===== config.mk =====
export PLATFORM = ihp-sg13g2
export DESIGN_NAME = dmem_access_unit
export DESIGN_NICKNAME = d
export VERILOG_FILES = /design/src/rtl/dmem_access_unit.sv
export SDC_FILE = /design/constraint.sdc
export NUM_CORES = 1
export LEC_CHECK = 0
export BUFFER_PORTS_ARGS = -buffer_cell sg13g2_buf_4
export CAP_MARGIN = 20
export CORE_AREA = 24 24 158 187
export CTS_CLUSTER_SIZE = 7
export DETAILED_ROUTE_END_ITERATION = 6
export DIE_AREA = 0 0 182 211
export GPL_ROUTABILITY_DRIVEN = 0
export PLACE_DENSITY = 0.81
export SYNTH_ARGS = -nofsm -noshare
export SYNTH_HDL_FRONTEND = slang
export SYNTH_SLANG_ARGS = --single-unit

===== constraint.sdc =====
create_clock -name clk -period 3.05 [get_ports clk]
set_input_delay 0 -clock clk [delete_from_list [all_inputs] [get_ports clk]]
set_output_delay 0 -clock clk [all_outputs]
set_load 0.1 [all_outputs]

===== src/rtl/dmem_access_unit.sv =====
`default_nettype none
// ============================================================================
// dmem_access_unit : RV32I load/store sequencer for a word-wide data_memory
// Revision 1.0
// ============================================================================
module dmem_access_unit #(
  parameter int DMEM_BYTES = 1024
) (
  input  logic        clk,
  input  logic        rst,
  input  logic        req_valid,
  output logic        req_ready,
  input  logic        req_we,
  input  logic [2:0]  req_funct3,
  input  logic [31:0] req_addr,
  input  logic [31:0] req_wdata,
  output logic        resp_valid,
  output logic        resp_err,
  output logic [31:0] resp_rdata,
  output logic [31:0] data_addr,
  output logic [31:0] w_data_mem,
  output logic        r_en_mem,
  output logic        w_en_mem,
  input  logic [31:0] r_data_mem
);

  typedef enum logic [2:0] {
    S_IDLE    = 3'd0,
    S_READ    = 3'd1,
    S_CAPTURE = 3'd2,
    S_WRITE   = 3'd3,
    S_RESP    = 3'd4
  } state_t;

  localparam logic [32:0] c_dmem_limit = 33'(DMEM_BYTES);

  state_t      r_state, w_state_nxt;
  logic        r_we, w_we_nxt;
  logic [2:0]  r_funct3, w_funct3_nxt;
  logic [1:0]  r_addr_lo, w_addr_lo_nxt;
  logic [15:0] r_wdata_lo, w_wdata_lo_nxt;
  logic        w_err_nxt;
  logic [31:0] w_rdata_nxt, w_daddr_nxt, w_wdata_nxt;
  logic        w_misalign, w_bad_funct3, w_out_of_range, w_req_err;

  function automatic logic [31:0] load_extract(input logic [2:0] f3, input logic [1:0] a,
                                               input logic [31:0] word);
    logic [7:0]  b;
    logic [15:0] h;
    case (a)
      2'd0:    b = word[7:0];
      2'd1:    b = word[15:8];
      2'd2:    b = word[23:16];
      default: b = word[31:24];
    endcase
    h = a[1] ? word[31:16] : word[15:0];
    case (f3)
      3'b000:  return {{24{b[7]}}, b};
      3'b001:  return {{16{h[15]}}, h};
      3'b100:  return {24'd0, b};
      3'b101:  return {16'd0, h};
      default: return word;
    endcase
  endfunction

  // data_memory only writes whole words, so sub-word stores splice into the word just read
  function automatic logic [31:0] store_merge(input logic [2:0] f3, input logic [1:0] a,
                                              input logic [31:0] word, input logic [15:0] wd);
    logic [31:0] m;
    m = word;
    if (f3 == 3'b000) begin
      case (a)
        2'd0:    m[7:0]   = wd[7:0];
        2'd1:    m[15:8]  = wd[7:0];
        2'd2:    m[23:16] = wd[7:0];
        default: m[31:24] = wd[7:0];
      endcase
    end else if (a[1]) begin
      m[31:16] = wd;
    end else begin
      m[15:0] = wd;
    end
    return m;
  endfunction

  always_comb begin
    w_misalign     = (req_funct3[1:0] == 2'b01 && req_addr[0]) ||
                     (req_funct3[1:0] == 2'b10 && req_addr[1:0] != 2'b00);
    w_bad_funct3   = req_we ? (req_funct3[2] || req_funct3[1:0] == 2'b11)
                            : (req_funct3 == 3'b011 || req_funct3[2:1] == 2'b11);
    w_out_of_range = ({1'b0, req_addr} + 33'd3) >= c_dmem_limit;
    w_req_err      = w_misalign || w_bad_funct3 || w_out_of_range;
  end

  always_comb begin
    w_state_nxt    = r_state;
    w_we_nxt       = r_we;
    w_funct3_nxt   = r_funct3;
    w_addr_lo_nxt  = r_addr_lo;
    w_wdata_lo_nxt = r_wdata_lo;
    w_err_nxt      = 1'b0;
    w_rdata_nxt    = 32'd0;
    w_daddr_nxt    = data_addr;
    w_wdata_nxt    = w_data_mem;
    case (r_state)
      S_IDLE: begin
        if (req_valid) begin
          w_we_nxt       = req_we;
          w_funct3_nxt   = req_funct3;
          w_addr_lo_nxt  = req_addr[1:0];
          w_wdata_lo_nxt = req_wdata[15:0];
          if (w_req_err) begin
            w_state_nxt = S_RESP;
            w_err_nxt   = 1'b1;
          end else begin
            w_daddr_nxt = {req_addr[31:2], 2'b00};
            if (!req_we || req_funct3[1:0] != 2'b10) begin
              w_state_nxt = S_READ;
            end else begin
              w_state_nxt = S_WRITE;
              w_wdata_nxt = req_wdata;
            end
          end
        end
      end
      S_READ:    w_state_nxt = S_CAPTURE;
      S_CAPTURE: begin
        if (!r_we) begin
          w_state_nxt = S_RESP;
          w_rdata_nxt = load_extract(r_funct3, r_addr_lo, r_data_mem);
        end else begin
          w_state_nxt = S_WRITE;
          w_wdata_nxt = store_merge(r_funct3, r_addr_lo, r_data_mem, r_wdata_lo);
        end
      end
      S_WRITE:   w_state_nxt = S_RESP;
      S_RESP:    w_state_nxt = S_IDLE;
      default:   w_state_nxt = S_IDLE;
    endcase
  end

  always_ff @(posedge clk) begin
    if (!rst) begin
      r_state    <= S_IDLE;
      r_we       <= 1'b0;
      r_funct3   <= 3'd0;
      r_addr_lo  <= 2'd0;
      r_wdata_lo <= 16'd0;
      req_ready  <= 1'b1;
      resp_valid <= 1'b0;
      resp_err   <= 1'b0;
      resp_rdata <= 32'd0;
      data_addr  <= 32'd0;
      w_data_mem <= 32'd0;
      r_en_mem   <= 1'b0;
      w_en_mem   <= 1'b0;
    end else begin
      r_state    <= w_state_nxt;
      r_we       <= w_we_nxt;
      r_funct3   <= w_funct3_nxt;
      r_addr_lo  <= w_addr_lo_nxt;
      r_wdata_lo <= w_wdata_lo_nxt;
      req_ready  <= (w_state_nxt == S_IDLE);
      resp_valid <= (w_state_nxt == S_RESP);
      resp_err   <= w_err_nxt;
      resp_rdata <= w_rdata_nxt;
      data_addr  <= w_daddr_nxt;
      w_data_mem <= w_wdata_nxt;
      r_en_mem   <= (w_state_nxt == S_READ);
      w_en_mem   <= (w_state_nxt == S_WRITE);
    end
  end

endmodule
`default_nettype wire


# After elaboration in Yosys (flattened, before gate mapping)
# Cells that the tools add are included.
# totals
reg_bits	124
inputBits	103
out_inout_bits	101
word_cells	82
# op_classes
add_sub_neg	1
n_lt_le_gt_ge	1
n_eq_ne	21
mux	22
n_bitwise	3
reduce_logical	21
# ops
operator	n
$mux 32	5
$pmux 32 s4	1
$pmux 32 s2	1
$mux 16	3
$add 32x2->33 const B	1
$ge 33x11->1 const B	1
$mux 8	4
$pmux 8 s3	1
$eq 3x2->1 const B	4
$pmux 3 s4	1
$ne 2x2->1 const B	5
$eq 3x1->1 const B	3
$eq 3x3->1 const B	3
$logic_not 3->1	3
$mux 3	3
$eq 2x2->1 const B	4
$logic_or 1x1->1	6
$reduce_and 3->1	2
$reduce_or 3->1	2
$reduce_and 5->1	1
$eq 2x1->1 const B	2
$reduce_bool 2->1	2
$not 1->1	3
$logic_and 1x1->1	2
5 further kinds	6

# Longest topological paths before layout
# Gate-level depths: netlist of the first run.
# logic_depth
word_depth	9
mapped_depth	9
mapped_depth_nobuf	7

# Worst setup path before layout of the first run
# No wires, ideal clock.
# synth_path
kind	register -> register
start	register r_state[2]
end	register w_data_mem[14]
setup_ns	0.119
arrival_time_ns	1.380
required_ns	2.931
slack_ns	1.550
stages_incl_launch_ff	10
path_buffers	3
synth_period_minus_slack_ns	1.500
path_cell_list	dfrbpq_1 nor2_1 nand3b_1 buf_2 or2_1 nor4_2 buf_8 nor2_2 buf_8 a21o_1
# synth_via
elab_chain_len	3
word_cells_on_any_way	9
cone_classes	5 x eq/ne; 1 x mux; 3 x reduce/logical
# synth_rtl
item	line	text
start, declared	37	state_t r_state, w_state_nxt;
start signal, assigned	158	r_state <= w_state_nxt;
$eq 3x2->1 / $logic_not 3->1 (equally long branches)	105	case (r_state)
$ne 2x2->1 (no line) / $reduce_bool 2->1 (equally long branches)	-	
$reduce_and 5->1 (no line)	-	
end signal, assigned	168	w_data_mem <= w_wdata_nxt;
end, declared	21	output logic [31:0] w_data_mem,
# Several ways; a longest one is shown, not always the timed one.
# A chain may end at the register's enable or synchronous reset.

# Worst setup path in the final report of the first run
# layout_path
start	input port req_addr[9]
end	register w_data_mem[6]
# layout_via
elab_chain_len	5
# layout_rtl
item	line	text
start, declared	15	input logic [31:0] req_addr,
$add 32x2->33	91	w_out_of_range = ({1'b0, req_addr} + 33'd3) >= c_dmem_limit;
$ge 33x11->1	91	
$logic_or 1x1->1	92	w_req_err = w_misalign || w_bad_funct3 || w_out_of_range;
$ne 2x2->1 (no line)	-	
$reduce_and 5->1 (no line)	-	
# Every way passes these cells.

==> out/metrics.csv, run 1 <==
metric,value,unit
CP Capture Type,flip-flop,
post_cts resized,0,
Port Buffers,201,
Period minus WS final,1930,ps
max-fanout violation count,1,
Unique masters post-synth,32,
clock root buffer,buf_8,
Nets,1242,
clock buffer depth,3,
Clock Skew,11.1,ps
WL/cell,32.1,um
Max-cap violations,0,
Taps Inserted,0,
leakage,0.393,uW
Fin Setup TNS,0,ps
RSZ-0062 raised after global routing,no,
"Core Util, Final",0.852,
Post-Route WL,36.6,mm
vias,6993,
worst setup path class,in -> reg,
"Avg Cell Area, Syn",17.0,um2
largest net degree at the start of global routing,17,
HP Class,in -> reg,
H-tree depth,5,
Comb pwr share,0.078,
synthesized cell area,11600,um2
Metal4 wire len,2.90,mm
Internal Power,3960,uW
Metal3 wire length,14.5,mm
Hold Buf Count CTS,81,
Startpoint Class,input pin,
Reg power frac,0.464,
die width,182,um
cts bufs inserted,49,
footprint of the multi-input gates,4960,um2
die area,38400,um2
initial drt markers,621,
Core Region,21300,um2
HPWL after DPL,25.1,mm
Worst Max-Slew Pin Slew,459,ps
final period utilization,0.633,
Top Ports,204,
Cells after Synth,682,
Required @ worst endpoint,3290,ps
WL Metal2,19.2,mm
Worst Hold Slack,23.8,ps
DRC viols,0,
Final setup viols,0,
Post-DRT Antenna Nets,0,
Reg area,6030,um2
die height,211,um
vias in the first global route,6927,
Final Total Pwr,4800,uW
CTS tree,built,
Rel. slew slack,0.817,
fraction of layout cells with a size suffix above 1,0.225,
commonest register cell after synthesis,dfrbpq_1,
Clk pwr share,0.458,
gr ovfl total,0,
Tot GR Track Use,0.126,
Sw Ratio,0.175,
initial antenna violation count,0,
sequential area share after synthesis,0.521,
FMAX,0.518,GHz
first-pass GRT wire length,53.6,mm
P_sw,839,uW
P&R area growth vs syn,56.4,%
Worst-path clk slew,20,ps
Max VDD drop,2.33,mV
Max Transition Viols Final,0,
CTS sink count,123,
outcome,"complete, but fails checks",
antenna cell count,0,
fill count,665,
# rows,42,
final hold vios,0,
Vias/cell,6.12,
crit path DAT,2170,ps
Initial Util,0.544,
critical path peak fanout,7,
Worst-Skew Late Latency,370,ps
Ys Warns,1,
failing checks,max-fanout violations,
flop and latch count out of synthesis,123,
First-pass DRT Iterations,4,
Pwr per Cell Area,265,nW/um2
post-CTS setup buffer count,0,
[sequential cells by signal, indices dropped and copies added (netlist names)]
name and cells:
r_funct3 3, resp_rdata 32, r_state 3, r_wdata_lo 16, r_addr_lo 2, resp_err 1
req_ready 1, data_addr 30, w_data_mem 32, r_we 1, w_en_mem 1, r_en_mem 1
[through the flow]
stage | instance area, um2 | worst slack [ps] | instances
final | 18100 | 1120 | 1142
after floorplan | 12500 | 1550 | 805
after global routing | 18100 | 1010 | 1142
after global placement | 15300 | 1340 | 1007
after detailed placement | 15300 | 1240 | 1007
after CTS | 18100 | 1180 | 1142
[synth_stat cells (4+ instances only)]
cell	n	area [um2]
nor3_1	14	127
a21oi_1	72	653
nand4_1	8	87.1
nand2_1	90	653
nor2_1	37	269
nor2b_1	10	90.7
mux2_1	49	889
a21o_1	18	229
buf_8	6	142
a22oi_1	40	434
and2_1	62	562
dfrbpq_1	123	6030
buf_4	5	72.6
nand2b_1	13	118
inv_1	4	21.8
nand3_1	20	181
nor4_1	4	43.5
buf_1	41	298
o21ai_1	44	399
[per-layer routing]
| metal | global-route usage | up-vias | share of wire |
|---|---|---|---|
| Metal1 | - | 3270 | - |
| Metal2 | 0.339 | 3340 | 0.52 |
| Metal3 | 0.174 | 381 | 0.40 |
| Metal4 | 0.0128 | 2 | 0.079 |
| Metal5 | 0 | - | 0.00011 |
[cells by family after synthesis]
kind of cell / share of synthesized area
AOI/OAI and AO/OA: 0.149
and+or+nand+nor: 0.203
other: 0.00125
DFF: 0.521
buffers and inverters: 0.0494
muxes: 0.0768
[final timing paths]
check             depth (start not counted)     startpoint             end  slack (ps)
setup / recovery                         11    req_addr[9]   w_data_mem[6]        1120
hold / removal                            6  req_wdata[30]  w_data_mem[30]          20
setup reg to reg                          8     r_state[0]   w_data_mem[6]        1200
hold reg to reg                           1  data_addr[16]   data_addr[16]         280
[cells in the final DEF (no fill, tap or decap), drive strengths merged]
cell	netlist	layout
a21o	18	18
a21oi	72	72
a221oi	1	1
a22oi	40	40
and2	62	62
and3	2	2
and4	2	2
buf	55	306
dfrbpq	123	123
dlygate4sd3	0	81
inv	5	10
mux2	49	49
nand2	90	90
nand2b	13	13
nand3	20	20
nand3b	1	1
nand4	8	8
nor2	39	39
nor2b	10	10
nor3	15	15
nor4	7	7
o21ai	44	44
or2	3	3
or4	1	1
tiehi	1	123
tielo	1	2
[worst max-delay path, cell delays in order]
cell           delay (ps)
dlygate4sd3_1         350
buf_4                  90
nand4_1               150
nor3_2                190
mux2_1                140
nand3_1               160
or4_1                 370
buf_1                 170
nand3_1                80
a21oi_1                70
dlygate4sd3_1         380
[layout make-up]
type,instances,share of cell area
flip-flops and latches,123,0.333
multi-input cells,497,0.274
repair buffers,338,0.257
clock buffers,49,0.0831
tie cells,125,0.0501
inverters,5,0.00180
clock inverters,5,0.00150
[power groups by stage]
stage          logic [uW]  clock network [uW]  registers (uW)
2_1_floorplan         152                   0            2240
3_3_place_gp          268                   0            2240
3_5_place_dp          275                   0            2240
4_1_cts               351                2180            2230
5_1_grt               397                2280            2230
6_report              373                2200            2230
No activity file was read; power rests on OpenSTA's default activity.
==> run 2, diff against run 1 <==
- CORE_AREA: 24 24 158 187 -> 24 24 167 199
- DIE_AREA: 0 0 182 211 -> 0 0 191 223
- PLACE_DENSITY: 0.81 -> 0.74
- clock period: 3.05 -> 1.65 ns (I/O delays scaled with it)
==> run 2 against run 1 <==
The run ends with negative hold slack, max-fanout violations unresolved. Highest routed layer unchanged. Sequential power increased by 84%. Critical path depth unchanged. Non-clock buffer count increased by 22. Worst hold slack got worse by 24 ps. Combinational power increased by 84%. Final area increased by 1.5%. Clock power increased by 86%. Die area increased by 11%. Wire length decreased by 7.8%. Clock skew decreased by 2.3 ps. Via count decreased by 6.9%.
==> out/metrics.csv, run 2 (same netlist as run 1, synthesis figures left out) <==
metric,value,unit
Top Ports,204,
Max VDD drop,6.99,mV
Vias/cell,5.59,
antenna cell count,0,
slowest CP cell,dlygate4sd3_1,
Core Region,24200,um2
final period utilization,0.947,
Required @ worst endpoint,1890,ps
FMAX,0.640,GHz
Final setup viols,0,
"commonest non-fill, non-tap cell in the layout",buf_4,
Max Transition Viols Final,0,
First-pass DRT Iterations,5,
WL Metal2,18.2,mm
Pwr per Cell Area,484,nW/um2
Post-DRT Antenna Nets,0,
Tot GR Track Use,0.107,
HP Class,in -> reg,
Metal3 wire length,14.0,mm
Regs by FF count,"resp_rdata: 32 flops, w_data_mem: 32 flops, data_addr: 30 flops",
Startpoint Class,input pin,
critical path peak fanout,7,
fill count,966,
CTS tree,built,
worst setup path class,in -> reg,
Port Buffers,201,
die height,223,um
vias,6512,
failing checks,"negative hold slack, max-fanout violations",
footprint of the multi-input gates,4990,um2
HPWL after DPL,24.5,mm
Max-cap violations,0,
fraction of layout cells with a size suffix above 1,0.233,
outcome,"complete, but fails checks",
Reg power frac,0.462,
Fin Setup TNS,0,ps
largest net degree at the start of global routing,17,
vias in the first global route,6746,
Metal4 Use GR,0.00564,
first-pass GRT wire length,50.1,mm
Metal4 wire len,1.53,mm
CP Capture Type,flip-flop,
Initial Util,0.477,
Metal3 Resource Use GR,0.156,
most frequent cell on the critical path,buf_1,
Internal Power,7330,uW
Sw Ratio,0.175,
DRC viols,0,
max-fanout violation count,1,
crit path cell chain,dlygate4sd3_1 -> buf_4 -> nand4_1 -> nor3_2 -> mux2_1 -> nand3_1 -> nor4_2 -> buf_1 -> buf_1 -> nand2b_1 -> a21oi_1,
Clock Skew,8.86,ps
placement-stage worst setup slack,0.864,ps
Taps Inserted,0,
P_sw,1560,uW
die area,42600,um2
CTS sink count,123,
initial antenna violation count,0,
cts bufs inserted,49,
crit path DAT,1800,ps
Worst-path clk slew,30,ps
Post-Route WL,33.8,mm
Worst-Skew Late Latency,370,ps
gr ovfl total,0,
Nets,1264,
Reg area,6030,um2
leakage,0.549,uW
"Largest stage delay, worst path",370,ps
P&R area growth vs syn,58.8,%
GR peak layer,Metal2,
Worst Hold Slack,-0.462,ps
most frequent cells in the layout,"buf_4 (202), dfrbpq_1 (123), tiehi (123)",
Worst Max-Slew Pin Slew,379,ps
RSZ-0062 raised after global routing,no,
die width,191,um
Rel. slew slack,0.849,
clock root buffer,buf_8,
H-tree depth,5,
final hold vios,1,
# rows,45,
Clk pwr share,0.461,
Metal2 GRT Util,0.281,
setup ws final,87.0,ps
initial drt markers,465,
WL/cell,29.0,um
Period minus WS final,1560,ps
clock buffer depth,3,
Comb pwr share,0.077,
run 2: changes by cell type in the layout (fill, tap and decap cells not counted), moves of 3 or more:
| cell | before | now |
|---|---|---|
| dlygate4sd3_1 | 81 | 84 |
| buf_1 | 56 | 66 |
| buf_2 | 0 | 5 |
| buf_8 | 33 | 36 |
run 2: final timing paths:
path                   end     startpoint  slack [ps]  cells after the start
min             r_state[1]   req_addr[24]        -0.5                      5
min reg2reg  data_addr[31]  data_addr[31]         270                      1
max           data_addr[8]    req_addr[4]          90                     11
max reg2reg  resp_rdata[1]   r_addr_lo[1]         120                      8
run 2: cell type report:
type	instances	area share
flip-flops and latches	123	0.328
multi-input cells	497	0.271
repair buffers	360	0.266
clock buffers	49	0.0818
tie cells	125	0.0493
inverters	5	0.00178
clock inverters	5	0.00148
run 2: through the flow:
step                      hold slack, ps  cell area [um2]  utilization  cells  power [uW]
after floorplan                      102            12500            -    805        4420
after global placement               176            15400        0.635   1020        4660
after detailed placement             178            15400        0.635   1020        4660
after CTS                           10.6            18300        0.755   1158        8870
after global routing                9.39            18400        0.758   1164        9130
final                             -0.462            18400        0.758   1164        8890
run 2: per-layer routing:
layer / up-vias / share of wire
Metal4: 2 / 0.045
Metal1: 3306 / -
Metal5: - / 0.000059
Metal3: 197 / 0.42
Metal2: 3007 / 0.54
run 2: timing repair:
| action | 4_1_cts | 5_1_grt |
|---|---|---|
| endpoints found under the hold margin | 98 | 0 |
| hold buffers | 84 | 0 |
| endpoints found under the setup margin | 0 | 36 |
| setup buffers | 0 | 6 |
| gates resized for setup | 0 | 10 |
run 2: power by group through the flow:
stage | sequential [uW] | combinational, uW | clock (uW)
4_1_cts | 4110 | 668 | 4090
3_5_place_dp | 4140 | 523 | 0
5_1_grt | 4110 | 745 | 4270
3_3_place_gp | 4140 | 520 | 0
6_report | 4110 | 687 | 4100
2_1_floorplan | 4140 | 282 | 0
run 2: worst max-delay path: cells and delay by family:
family                 cells  cell delay (ps)
muxes                      1              140
buffers and inverters      4              790
and+or+nand+nor            5              810
AOI/OAI and AO/OA          1               70
==> run 3, diff against run 2 <==
- ABC_AREA: unset -> 1
- BUFFER_PORTS_ARGS: -buffer_cell sg13g2_buf_4 -> -buffer_cell sg13g2_buf_2
- CORE_AREA: 24 24 167 199 -> 24 24 170 201
- DIE_AREA: 0 0 191 223 -> 0 0 194 225
==> run 3 against run 2 <==
The flow finishes with violations (max-fanout violations). Wire length increased by 3.2%. Register-to-register slack about the same. Synthesized cell count increased by 15%. Global-route usage down 0.16 points. Power decreased by 0.50%.
==> out/metrics.csv, run 3 <==
metric,value,unit
"commonest non-fill, non-tap cell in the layout",buf_2,
Reg area,6030,um2
Unique masters post-synth,29,
Hold Path Sink,r_state[1],
die area,43700,um2
Taps Inserted,0,
CP Capture Type,flip-flop,
Yosys top cell by area,dfrbpq_1,
CTS tree,built,
worst reg2reg endpoint,resp_rdata[5],
Clock Skew,14.0,ps
die height,225,um
Top Ports,204,
flop and latch count out of synthesis,123,
Post-Route WL,34.8,mm
crit path DAT,1790,ps
footprint of the multi-input gates,4990,um2
Max-cap violations,0,
Final setup viols,0,
final period utilization,0.941,
Required @ worst endpoint,1880,ps
Buf/Inv on CP,5,
HPWL after DPL,26.2,mm
CP Depth,16,
Max VDD drop,36.8,mV
sequential area share after synthesis,0.504,
most frequent cells in the layout,"buf_2 (220), dfrbpq_1 (123), tiehi (123)",
Nets,1396,
Worst-Skew Late Latency,370,ps
Startpoint Class,input pin,
synth cell count leaders,"dfrbpq_1 (123), a21oi_1 (109), o21ai_1 (86), nand2_1 (81), inv_1 (70)",
Port Buffers,201,
failing checks,max-fanout violations,
final non-filler cell total,1296,
post-synth top area share,0.504,
Reg2Reg Setup Slack,130,ps
Vias/cell,5.51,
Core Region,25400,um2
r2r worst-path depth,8,
Cells after Synth,786,
initial antenna violation count,0,
DRC viols,0,
gr ovfl total,0,
top-count cell post-synth,dfrbpq_1,
Worst-path clk slew,20,ps
Synth area leaders,"dfrbpq_1 (50%), a21oi_1 (8.3%), o21ai_1 (6.5%), nor2_2 (6.3%), nand2_1 (4.9%)",
first-pass GRT wire length,51.2,mm
initial drt markers,470,
critical path peak fanout,8,
Worst Max-Slew Pin Slew,309,ps
Regs by FF count,"resp_rdata: 32 flops, w_data_mem: 32 flops, data_addr: 30 flops",
"Avg Cell Area, Syn",15.2,um2
Ys Warns,1,
# rows,46,
max-fanout violation count,1,
crit path cell chain,dlygate4sd3_1 -> buf_2 -> nand2_2 -> nor2b_2 -> nand2_2 -> nor2_2 -> buf_1 -> nand3b_1 -> a21oi_1 -> nor2_2 -> and2_1 -> nand2b_1 -> buf_1 -> buf_2 -> o21ai_1 -> a21oi_1,
vias,7143,
"Core Util, Final",0.710,
CTS sink count,123,
placed insts,1143,
slowest CP cell,dlygate4sd3_1,
worst r2r src,r_addr_lo[0],
clock root buffer,buf_8,
clock buffer depth,3,
"Largest stage delay, worst path",360,ps
Worst Hold Depth,7,
Rel. slew slack,0.877,
P&R area growth vs syn,50.6,%
FMAX,0.644,GHz
HP Class,in -> reg,
fill count,1185,
cts bufs inserted,49,
largest net degree at the start of global routing,17,
WL/cell,26.9,um
Tot GR Track Use,0.105,
Post-DRT Antenna Nets,0,
leakage,0.609,uW
vias in the first global route,7112,
Period minus WS final,1550,ps
synthesized cell area,12000,um2
worst setup path class,in -> reg,
antenna cell count,0,
Hold Startpoint,req_addr[24],
outcome,"complete, but fails checks",
final hold vios,0,
Initial Util,0.471,
First-pass DRT Iterations,5,
H-tree depth,5,
Pwr per Cell Area,491,nW/um2
fraction of layout cells with a size suffix above 1,0.289,
commonest register cell after synthesis,dfrbpq_1,
die width,194,um
Max Transition Viols Final,0,
"CP delay by family, top",buffers and inverters,
run 3: cell types whose count changed in the layout (fill, tap and decap cells not counted), sizes merged, moves of 7 or more:
cell	before	now
and2	62	1
a21oi	72	110
nand4	8	0
inv	10	80
dlygate4sd3	84	91
mux2	49	0
and3	2	24
a22oi	40	25
a21o	18	0
o21ai	44	86
nor2	39	115
buf	325	342
nand3	20	49
run 3: final cells by class:
cell class                 count  share of cell area
clock inverter                 5             0.00151
inverter                      75              0.0240
timing repair buffer         385               0.229
multi-input combinational    534               0.277
clock buffer                  49              0.0835
tie                          125              0.0504
sequential                   123               0.335
run 3: tightest hold or removal path, stage by stage:
cell and delay (ps):
buf_2 70, a21oi_1 70, nor2_2 50, nand3_1 40
nand2_1 60, nand2_2 60, a21oi_1 60
run 3: worst max path at each step:
stage                             from             end  slack [ps]
after CTS                   r_state[2]  r_wdata_lo[11]          90
after global placement    req_addr[20]  w_data_mem[20]         110
after global routing       req_addr[5]  w_data_mem[30]          -3
final                      req_addr[5]    data_addr[7]         100
after floorplan             r_state[2]  w_data_mem[26]         200
after detailed placement   req_addr[5]  w_data_mem[20]         100
run 3: metrics by stage:
step                setup TNS [ps]  total power, uW  hold slack [ps]  setup WS, ps  area (um2)
floorplan                        0             4450              114           198       12800
global placement                 0             4660              212           109       14800
detailed placement               0             4670              208           102       14800
CTS                              0             8830             44.9          93.4       17900
global route                 -2.69             9100             59.7         -2.69       18000
finish                           0             8850             70.2          96.9       18000
run 3: power breakdown:
group	total, uW	switching (uW)	internal [uW]
logic	702	406	295
clock network	4040	1160	2880
registers	4110	18.1	4090
run 3: metal layers:
metal,vias to the layer above,track usage,wire (um)
Metal1,3623,-,-
Metal4,4,0.00151,1750
Metal5,-,0,16
Metal3,273,0.161,15100
Metal2,3243,0.269,17900
run 3: logic make-up after synthesis:
logic type,after synthesis,share of synthesized area
simple gates,306,0.235
compound gates,228,0.180
buf+inv,127,0.0797
flops,123,0.504
other cells,2,0.00121
run 3: timing repair:
item	in CTS	in global routing
setup buffers	0	7
hold buffers	92	0
endpoints found under the hold margin	92	0
gates resized for setup	0	33
endpoints found under the setup margin	0	51
